===== src/rtl/mem_port_arbiter.sv =====
// rtl/mem_port_arbiter.sv - shares one single-port memory between fetch and load/store ports
// Optional round-robin tie-breaking is enabled by defining MEM_ARB_RR_EN.
module mem_port_arbiter #(
    parameter int ADDR_W      = 32,
    parameter int DATA_W      = 32,
    parameter int MEM_LATENCY = 2
) (
    input  logic                i_clk,
    input  logic                i_rst,
    input  logic                i_if_req,
    input  logic [ADDR_W-1:0]   i_if_addr,
    output logic                o_if_gnt,
    output logic                o_if_rvalid,
    output logic [DATA_W-1:0]   o_if_rdata,
    input  logic                i_dm_req,
    input  logic                i_dm_we,
    input  logic [ADDR_W-1:0]   i_dm_addr,
    input  logic [DATA_W-1:0]   i_dm_wdata,
    input  logic [DATA_W/8-1:0] i_dm_be,
    output logic                o_dm_gnt,
    output logic                o_dm_rvalid,
    output logic [DATA_W-1:0]   o_dm_rdata,
    output logic                o_mem_en,
    output logic                o_mem_we,
    output logic [ADDR_W-1:0]   o_mem_addr,
    output logic [DATA_W-1:0]   o_mem_wdata,
    output logic [DATA_W/8-1:0] o_mem_be,
    input  logic [DATA_W-1:0]   i_mem_rdata,
    output logic                o_busy
);

    localparam int BE_W = DATA_W / 8;
    localparam logic [3:0] LAT_M1 = 4'(MEM_LATENCY - 1);

    typedef enum logic {IDLE, WAIT} state_t;

    state_t     state;
    logic [3:0] cnt;
    logic       owner_dm;
    logic       pick_dm;
    logic       can_grant;
    logic       rd_done;

`ifdef MEM_ARB_RR_EN
    // 1 when the data port won the most recent grant; reset means fetch went last
    logic       last_dm;
`endif

    always_comb begin
        pick_dm = i_dm_req;
`ifdef MEM_ARB_RR_EN
        if (i_dm_req && i_if_req)
            pick_dm = !last_dm;
`endif
        can_grant = (state == IDLE) && !i_rst;
        o_dm_gnt  = can_grant && i_dm_req && pick_dm;
        o_if_gnt  = can_grant && i_if_req && !pick_dm;

        o_mem_en    = o_dm_gnt || o_if_gnt;
        o_mem_we    = 1'b0;
        o_mem_addr  = '0;
        o_mem_wdata = '0;
        o_mem_be    = '0;
        if (o_dm_gnt) begin
            o_mem_we    = i_dm_we;
            o_mem_addr  = i_dm_addr;
            o_mem_wdata = i_dm_wdata;
            o_mem_be    = i_dm_be;
        end else if (o_if_gnt) begin
            o_mem_addr  = i_if_addr;
            o_mem_be    = {BE_W{1'b1}};
        end

        // Read data is valid in the cycle the countdown sits at zero
        rd_done     = (state == WAIT) && (cnt == 4'd0) && !i_rst;
        o_dm_rvalid = rd_done && owner_dm;
        o_if_rvalid = rd_done && !owner_dm;
        o_dm_rdata  = o_dm_rvalid ? i_mem_rdata : '0;
        o_if_rdata  = o_if_rvalid ? i_mem_rdata : '0;
        o_busy      = (state == WAIT) && !i_rst;
    end

    always_ff @(posedge i_clk) begin
        if (i_rst) begin
            state    <= IDLE;
            cnt      <= 4'd0;
            owner_dm <= 1'b0;
`ifdef MEM_ARB_RR_EN
            last_dm  <= 1'b0;
`endif
        end else begin
            case (state)
                IDLE: begin
                    if (o_dm_gnt && !i_dm_we) begin
                        state    <= WAIT;
                        cnt      <= LAT_M1;
                        owner_dm <= 1'b1;
                    end else if (o_if_gnt) begin
                        state    <= WAIT;
                        cnt      <= LAT_M1;
                        owner_dm <= 1'b0;
                    end
`ifdef MEM_ARB_RR_EN
                    if (o_dm_gnt || o_if_gnt)
                        last_dm <= o_dm_gnt;
`endif
                end
                WAIT: begin
                    if (cnt == 4'd0)
                        state <= IDLE;
                    else
                        cnt <= cnt - 4'd1;
                end
                default: state <= IDLE;
            endcase
        end
    end

endmodule


===== config.mk =====
export PLATFORM = asap7
export DESIGN_NAME = mem_port_arbiter
export DESIGN_NICKNAME = d
export VERILOG_FILES = /design/src/rtl/mem_port_arbiter.sv
export SDC_FILE = /design/constraint.sdc
export NUM_CORES = 1
export LEC_CHECK = 0
export ABC_CLOCK_PERIOD_IN_PS = 140
export BUFFER_PORTS_ARGS = -buffer_cell BUFx2_ASAP7_75t_R
export CORE_ASPECT_RATIO = 1.4
export CORE_MARGIN = 1.2
export CORE_UTILIZATION = 27
export CORNER = BC
export CTS_CLUSTER_SIZE = 30
export DETAILED_ROUTE_END_ITERATION = 10
export PLACE_DENSITY_LB_ADDON = 0.25
export RECOVER_POWER = 50
export SLEW_MARGIN = 20
export SYNTH_ARGS = -nofsm -noshare
export SYNTH_HDL_FRONTEND = slang
export SYNTH_SLANG_ARGS = --single-unit

===== constraint.sdc =====
# times in ps, capacitances in fF
create_clock -name i_clk -period 140 [get_ports i_clk]
set_input_delay 7 -clock i_clk [delete_from_list [all_inputs] [get_ports i_clk]]
set_output_delay 7 -clock i_clk [all_outputs]
set_load 10 [all_outputs]

* Word-level counts from Yosys, hierarchy flattened *
Index checks and enable logic that the tools add are counted.

word-level totals
  word-level logic and storage cells = 45
  register bits after elaboration = 6

cells by class
  mux-type cells = 18
  reduce and logical (&&, ||, !) cells = 20
  bitwise logic cells = 1
  equal/unequal tests = 2
  $add $sub $neg = 1

operators by type and width
  kind                                                                      count
  32-bit 2-to-1 mux                                                         5
  4-bit 2-to-1 mux                                                          5
  1-bit logical AND                                                         11
  4-bit case mux with 2 select lines                                        1
  1-bit 2-to-1 mux                                                          6
  1-bit zero test                                                           4
  4-bit zero test                                                           1
  2-bit AND reduction                                                       2
  4-bit by 1-bit subtractor with 4-bit output (second input constant)       1
  3-bit by 2-bit inequality test with 1-bit output (second input constant)  1
  2-bit inequality test (second input constant)                             1
  1-bit case mux with 2 select lines                                        1
  2-bit nonzero test                                                        1
  1-bit logical OR                                                          1
  1-bit NOT                                                                 1

* Logic depth before layout (Yosys ltp) *
Gate-level depths: netlist of run 1.

  depth in word-level cells = 7
  gate-level depth with buffers = 5
  gate-level depth less buffers = 4

* Worst setup path after synthesis of run 1 *
Ideal clock, no wire load.

  kind = register -> output
  start point = reg state
  end point = out o_dm_rdata[22]
  cell stages (with the launch flop) = 6
  buffers on the path = 2
  path slack = -27.6 ps
  arrival time = 160.6 ps
  cell sequence = DFFHQNx1 > BUFx6f > NOR2x2 > AND3x4 > BUFx4f > AND2x2

between the ends
  word-level cells in the longest chain between the ends = 4

ends and longest elaborated chain
  element                          RTL line  source
  from (decl)                      37        state_t state;
  from (signal assigned)           85        state <= IDLE;
  from (signal assigned)           95        state <= WAIT;
  from (signal assigned)           99        state <= WAIT;
  1-bit logical AND (2 in series)  75        rd_done = (state == WAIT) && (cnt == 4'd0) && !i_rst;
  1-bit logical AND                76        o_dm_rvalid = rd_done && owner_dm;
  net o_dm_rvalid                  21        output logic o_dm_rvalid,
  32-bit 2-to-1 mux                78        o_dm_rdata = o_dm_rvalid ? i_mem_rdata : '0;
  to (decl)                        22        output logic [DATA_W-1:0] o_dm_rdata,

The timed path passes the listed nets, and every way through them passes these cells.

* Worst setup path in the final report of run 1 *
  start point = reg cnt[2]
  end point = out o_if_rdata[26]

between the ends
  word-level cells in the longest chain between the ends = 5

ends and longest elaborated chain
  element                          RTL line  source
  from (decl)                      38        logic [3:0] cnt;
  from (signal assigned)           112       cnt <= cnt - 4'd1;
  4-bit zero test                  75
  1-bit logical AND (2 in series)  75
  1-bit logical AND                77        o_if_rvalid = rd_done && !owner_dm;
  32-bit 2-to-1 mux                79        o_if_rdata = o_if_rvalid ? i_mem_rdata : '0;
  to (decl)                        14        output logic [DATA_W-1:0] o_if_rdata,

No other way between the ends.

==> flow_metrics.tcl, run 1 <==
set metrics [dict create \
    htreeDepth 1 \
    reg2reg_depth 6 \
    m2_length_um 469 \
    r2r-end "cnt[0]" \
    crit_arrival_ps 191 \
    synth_cells 192 \
    finalHoldViolations 0 \
    dpl.hpwl_mm 1.07 \
    maxSlewViolCount 0 \
    max_freq_mhz 5040 \
    yosysUniqueCellTypes 26 \
    fin_setup_tns_ps -6400 \
    cts_made_buffers 3 \
    ff2ff_setup_slack_ps -26 \
    pwr-share-clk_pct 7.4 \
    overflow 0 \
    cts_sinks 6 \
    syn_avg_cell_area_um2 0.106 \
    setup_viol 144 \
    synth_seq_cells 6 \
    netlist_top_cells_count "AND2x2 (100), AO22x1 (17), AO22x2 (15)" \
    clock_latency_ps 28 \
    synth.area.top_cells "AND2x2 (43%), AO22x1 (11%), AO22x2 (11%)" \
    async_flop_share_pct 0 \
    numPortBuffers 275 \
    ys_warn_count 1 \
    n_antenna_cell 0 \
    start_util_pct 28.0 \
    p_per_area_nw_per_um2 11200 \
    final_antenna_net_count 0 \
    die_h_um 12.7 \
    p_switching_uw 354 \
    drt_iter0_drc 24 \
    worstSetupPathType "register to output pin" \
    grt_usage_pct 14.7 \
    root_buffer "BUFx2" \
    die_area_um2 124 \
    hold_buffers 0 \
    fillers 231 \
    post_drt_wl_per_cell_um 3.04 \
    vias 3473 \
    relSlewSlack_pct 90.5 \
    final_core_utilization_pct 90.9 \
    synth_top_area_cell "AND2x2" \
    grt_start_max_net_pins 21 \
    multi_input_area_um2 22.2 \
    finalWorstSetupSlack_ps -58.4 \
    cap_viol_max_count 0 \
    p_sw_share_pct 47.8 \
    leakage_uw 0.0676 \
    critPathLaunchType "register" \
    worst_setup_path_end_kind "output pin" \
    finalCritPeriodShare_pct 142 \
    worstPathMaxFanout 17 \
    ir_drop_mv 3.65 \
    worstReg2RegStart "state" \
    status "complete, but fails checks" \
    violations "setup timing" \
    synth_area_um2 20.4 \
    routed_wirelength_mm 1.70 \
    route.m4.wl_um 299 \
    grt_pass1_vias 3394 \
    first_pass_iters 3 \
    p_int_uw 387 \
    worstHoldPathType "primary input to register" \
    wl_m3_um 792 \
    rsz0062_at_grt "true" \
    gp_congestion 0.591 \
    fin_skew_ps 1.43 \
    drc 0 \
    yosysMostFrequentCell "AND2x2" \
    cts_tree "done" \
    synthesis.nets 329 \
    io_pins 276 \
    clk_path_buf_depth 2 \
    fin_crit_ps 198 \
    grt_pass1_wl_mm 2.19 \
    endpoint "o_if_rdata[26]" \
    p_comb_share_pct 82.8 \
    tightest_slew_ps 30.5 \
    syn2layout_area_growth_pct 224 \
    routed_via_density 6.21 \
    power_uw 741 \
    die_w_um 9.75 \
    fin_nets 624 \
    regArea_um2 1.76 \
    synth-seq-area-share_pct 8.57 \
    crit_start "cnt[2]" \
    critPathRequiredTime_ps 133 \
    drive_gt1_share_pct 95.3 \
    core_area_um2 72.8 \
    yosysTopAreaCellShare_pct 42.8 \
    path_clk_slew_ps 10 \
    fp-row-count 37 \
    p_seq_share_pct 9.8 \
    ys.flop_type "DFFHQNx1" \
]
==> cells by family (layout without fill, tap and decap cells) <==
kind of cell | after synthesis | count (layout) | share of synthesized area (%)
buf+inv | 26 | 319 | 11.3
flops | 6 | 6 | 8.57
simple gates | 117 | 117 | 52.2
compound gates | 43 | 43 | 27.9
==> through the flow <==
stage / std cells / setup slack, ps / cell area, µm² / hold slack [ps]
2_1_floorplan: 192 / -17.3 / 26.7 / 3.32
3_3_place_gp: 545 / -30.7 / 49.0 / 36.4
3_5_place_dp: 545 / -31.4 / 49.0 / 35.9
4_1_cts: 555 / -50.5 / 63.9 / 6.02
5_1_grt: 559 / -61.7 / 66.2 / 6.71
6_report: 559 / -58.4 / 66.2 / 7.14
==> worst max-delay path, stage by stage, from the launching register on <==
cell and delay [ps]:
DFFHQNx1 43, AND4x2 33, AND3x4 26, BUFx12f 17
AND2x4 19, BUFx12f 14
==> layout make-up <==
type,count,area share [%]
Tap cell,74,3.26
Multi-Input combinational cell,160,33.6
Inverter,8,0.617
Clock buffer,3,0.330
Timing Repair Buffer,308,59.5
Sequential cell,6,2.67
==> worst min path at each step <==
stage                     startpoint       end  slack [ps]  cells past startpoint
after CTS                      i_rst  owner_dm           6                      3
after global placement         i_rst  owner_dm          36                      3
after floorplan                i_rst  owner_dm           3                      1
after global routing           i_rst  owner_dm           7                      3
final                          i_rst  owner_dm           7                      3
after detailed placement       i_rst  owner_dm          36                      3
==> state kept, by name, summed over array words and instances, names as in the netlist <==
register  count
cnt           4
owner_dm      1
state         1
==> metal layers <==
| layer | track usage [%] | part of all wire, % |
|---|---|---|
| M6 | 0.200 | 0 |
| M7 | 0 | 0 |
| M5 | 8.01 | 8.2 |
| M3 | 28.8 | 47 |
| M2 | 23.1 | 28 |
| M4 | 12.5 | 18 |
==> power groups by stage <==
| stage | registers [µW] | logic, µW | clock network [µW] |
|---|---|---|---|
| 5_1_grt | 73.1 | 624 | 58.7 |
| 3_3_place_gp | 74.7 | 491 | 0 |
| 4_1_cts | 72.9 | 577 | 53.7 |
| 6_report | 73.0 | 613 | 54.8 |
| 3_5_place_dp | 74.8 | 494 | 0 |
| 2_1_floorplan | 73.1 | 324 | 0 |
==> layout by cell type (no fill, tap or decap), types with 5 or more instances in the layout <==
master	n
DFFHQNx1	5
BUFx2	139
BUFx6f	25
BUFx12f	73
AND2x2	7
BUFx3	66
INVx1	6
BUFx4f	7
AO22x2	32
AND2x4	93
==> timing repair <==
action | CTS | global route
cloned | 3 | 0
setup buffers | 4 | 4
endpoints found under the setup margin | 142 | 145
pin swaps | 4 | 15
gates resized for setup | 338 | 58
Power figures use the tool's default switching activity.
==> run 2, diff against run 1 <==
--- a/config.mk
+++ b/config.mk
@@ -11,6 +11,7 @@
 export CORE_MARGIN = 1.2
 export CORE_UTILIZATION = 27
 export CORNER = BC
+export CTS_BUF_LIST = BUFx16f_ASAP7_75t_R
 export CTS_CLUSTER_SIZE = 30
 export DETAILED_ROUTE_END_ITERATION = 10
 export PLACE_DENSITY_LB_ADDON = 0.25
==> flow_metrics.tcl, run 2 <==
set metrics [dict create \
    synthesis.nets 329 \
    place_area_um2 49.0 \
    syn_avg_cell_area_um2 0.106 \
    dpl.hpwl_mm 1.07 \
    die_h_um 12.7 \
    htreeDepth 1 \
    yosysMostFrequentCell "AND2x2" \
    synth.area.top_cells "AND2x2 (43%), AO22x1 (11%), AO22x2 (11%)" \
    io_pins 276 \
    yosysTopAreaCellShare_pct 42.8 \
    grt_start_max_net_pins 21 \
    endpoint_type "output port" \
    die_w_um 9.75 \
    gp_congestion 0.591 \
    worstEndpointGrtRepair "o_dm_rdata[27]" \
    synth_cells 192 \
    root_buffer "BUFx16f" \
    cts_made_buffers 3 \
    status "did not finish" \
    synth_top_area_cell "AND2x2" \
    stop_stage "global routing (5_1_grt)" \
    yosysUniqueCellTypes 26 \
    ys.flop_type "DFFHQNx1" \
    synth-seq-area-share_pct 8.57 \
    synth_seq_cells 6 \
    clk_path_buf_depth 2 \
    numPortBuffers 275 \
    async_flop_share_pct 0 \
    synth_area_um2 20.4 \
    cts_sinks 6 \
    start_util_pct 28.0 \
    netlist_top_cells_count "AND2x2 (100), AO22x1 (17), AO22x2 (15)" \
    hold_buffers 0 \
    fp-row-count 37 \
    ys_warn_count 1 \
    toolErrorMsg "[ERROR DPL-0038] Utilization greater than 100%, impossible to legalize" \
]
## run 2: what timing repair did
| action | in CTS |
|---|---|
| gates resized for setup | 454 |
| cloned | 8 |
| endpoints found under the hold margin | 0 |
| pin swaps | 8 |
| setup buffers | 8 |
| endpoints found under the setup margin | 143 |
## run 2: cells by family after synthesis
| kind of cell | Yosys count | synth area share [%] |
|---|---|---|
| simple gates | 117 | 52.2 |
| buf+inv | 26 | 11.3 |
| flops | 6 | 8.57 |
| compound gates | 43 | 27.9 |
## run 2: per-stage QoR
step	worst slack (ps)	cells	TNS, ps
4_1_cts	-48.9	564	-5697
3_5_place_dp	-31.4	545	-3858
3_3_place_gp	-30.7	545	-3737
2_1_floorplan	-17.3	192	-1207
==> run 3, diff against run 2 <==
==> config.mk (replaced) <==
export PLATFORM = asap7
export DESIGN_NAME = mem_port_arbiter
export DESIGN_NICKNAME = d
export VERILOG_FILES = /design/src/rtl/mem_port_arbiter.sv
export SDC_FILE = /design/constraint.sdc
export NUM_CORES = 1
export LEC_CHECK = 0
export ABC_CLOCK_PERIOD_IN_PS = 182
export BUFFER_PORTS_ARGS = -buffer_cell BUFx2_ASAP7_75t_R
export CORE_MARGIN = 1.2
export CORE_UTILIZATION = 30
export CORNER = BC
export DETAILED_ROUTE_END_ITERATION = 10
export PLACE_DENSITY_LB_ADDON = 0.15
export RECOVER_POWER = 50
export SLEW_MARGIN = 20
export SYNTH_ARGS = -nofsm -noshare
export SYNTH_HDL_FRONTEND = slang
export SYNTH_SLANG_ARGS = --single-unit
==> constraint.sdc (replaced) <==
# times in ps, capacitances in fF
create_clock -name i_clk -period 182 [get_ports i_clk]
set_input_delay 9.1 -clock i_clk [delete_from_list [all_inputs] [get_ports i_clk]]
set_output_delay 9.1 -clock i_clk [all_outputs]
set_load 10 [all_outputs]
==> flow_metrics.tcl, run 3 (synthesis gave the netlist of run 1 again) <==
set metrics [dict create \
    status "complete, but fails checks" \
    violations "setup timing" \
    finalCritPeriodShare_pct 107 \
    cts_made_buffers 3 \
    core_area_um2 66.5 \
    p_seq_share_pct 10.6 \
    worstSetupPathType "register to output pin" \
    worstHoldPathType "primary input to register" \
    routed_wirelength_mm 1.47 \
    crit_arrival_ps 186 \
    leakage_uw 0.0517 \
    path_buf_inv 1 \
    wl_m3_um 604 \
    maxSlewViolCount 0 \
    largest_reg_flops 4 \
    die_h_um 10.7 \
    cap_viol_max_count 0 \
    first_pass_iters 3 \
    clk_path_buf_depth 2 \
    overflow 0 \
    htreeDepth 1 \
    critPathLaunchType "register" \
    die_w_um 10.7 \
    fin_skew_ps 1.48 \
    routed_via_density 6.49 \
    p_sw_share_pct 48.7 \
    p_switching_uw 263 \
    path_clk_slew_ps 10 \
    final_common_cell "BUFx2" \
    root_buffer "BUFx2" \
    power_uw 540 \
    drc 0 \
    final_cell_mix "BUFx2 (146), AND2x2 (79), BUFx6f (59)" \
    finalHoldViolations 0 \
    drt_iter0_drc 37 \
    relSlewSlack_pct 84.7 \
    top_regs "cnt x4, owner_dm x1, state x1" \
    rsz0062_at_grt "true" \
    p_int_uw 277 \
    grt_pass1_vias 3221 \
    start_util_pct 30.7 \
    cts_sinks 6 \
    critPathRequiredTime_ps 173 \
    pwr-share-clk_pct 7.6 \
    vias 3522 \
    m2_length_um 405 \
    final_antenna_net_count 0 \
    grt_start_max_net_pins 39 \
    max_freq_mhz 5120 \
    drive_gt1_share_pct 94.2 \
    n_antenna_cell 0 \
    critical_path.max_stage_delay_ps 46 \
    gp_congestion 0.575 \
    place_worst_setup_slack_ps 12.1 \
    io_pins 276 \
    fin_crit_ps 195 \
    dpl.hpwl_um 964 \
    syn2layout_area_growth_pct 179 \
    post_drt_wl_per_cell_um 2.71 \
    worstPathMaxFanout 7 \
    grt_usage_pct 12.5 \
    cts_tree "done" \
    p_comb_share_pct 81.8 \
    fp-row-count 30 \
    clock_latency_ps 27 \
    route.m4.wl_um 285 \
    die_area_um2 113 \
    numPortBuffers 275 \
    crit_family "simple AND/OR/NAND/NOR gates" \
    fin_nets 622 \
    regMostFlops "cnt" \
    ir_drop_mv 2.30 \
    grt_pass1_wl_mm 1.76 \
    worst_setup_path_end_kind "output pin" \
    setup_viol 95 \
    p_per_area_nw_per_um2 9470 \
    final_core_utilization_pct 85.7 \
    cp_slowest_cell "DFFHQNx1" \
    finalWorstSetupSlack_ps -13.4 \
    path_cells "AND4x2 -> AND3x4 -> AND2x2 -> BUFx6f" \
    tightest_slew_ps 48.9 \
]
[run 3: final timing paths]
path	startpoint	endpoint	slack, ps	cells after the start
setup / recovery	cnt[2]	o_dm_rdata[3]	-13	4
hold / removal	i_rst	owner_dm	3	2
setup reg to reg	state	cnt[2]	9	6
hold reg to reg	cnt[3]	cnt[3]	48	2
[run 3: through the flow]
step	area [µm²]	hold slack (ps)	instances	TNS (ps)
2_1_floorplan	20.4	5.42	192	0
3_3_place_gp	41.1	27.1	517	0
3_5_place_dp	41.1	27.4	517	0
4_1_cts	49.0	0.926	530	-118
5_1_grt	57.0	4.24	543	-882
6_report	57.0	2.76	543	-563
[run 3: what timing repair did]
item                                   in CTS  in global routing
setup buffers                               1                  4
setup endpoints to repair                 135                135
endpoints found under the hold margin       0                  0
gates resized for setup                   254                177
gates cloned                                9                  9
pin swaps                                  12                 25
hold buffers                                0                  0
[run 3: layer usage]
metal | vias up | global-route usage (%) | part of all wire (%)
M6 | 2 | 0 | 0
M4 | 167 | 11.0 | 19
M3 | 426 | 22.9 | 41
M2 | 1667 | 20.3 | 27
M5 | 4 | 7.82 | 12
M1 | 1256 | - | -
M7 | - | 0.473 | 0.14
[run 3: layout make-up]
type                       count  area, µm²
multi-input combinational    171       20.0
inverter                       8      0.394
tap                           60       1.75
timing repair buffer         295       32.8
clock buffer                   3      0.219
fill                         245       9.52
sequential                     6       1.78
[run 3: power by group through the flow]
stage / Combinational (µW) / Sequential [µW] / Clock [µW]
after floorplan: 221 / 56.2 / 0
after global placement: 336 / 56.8 / 0
after detailed placement: 337 / 56.9 / 0
after CTS: 376 / 57.4 / 39.7
after global routing: 451 / 57.3 / 42.4
final: 441 / 57.3 / 41.0
[run 3: worst register-to-register path, stage by stage (launching register included)]
cell and delay, ps:
DFFHQNx2 47, BUFx3 18, NOR2x1 21, BUFx3 21, AND3x1 21, AND2x2 16, AO221x1 18
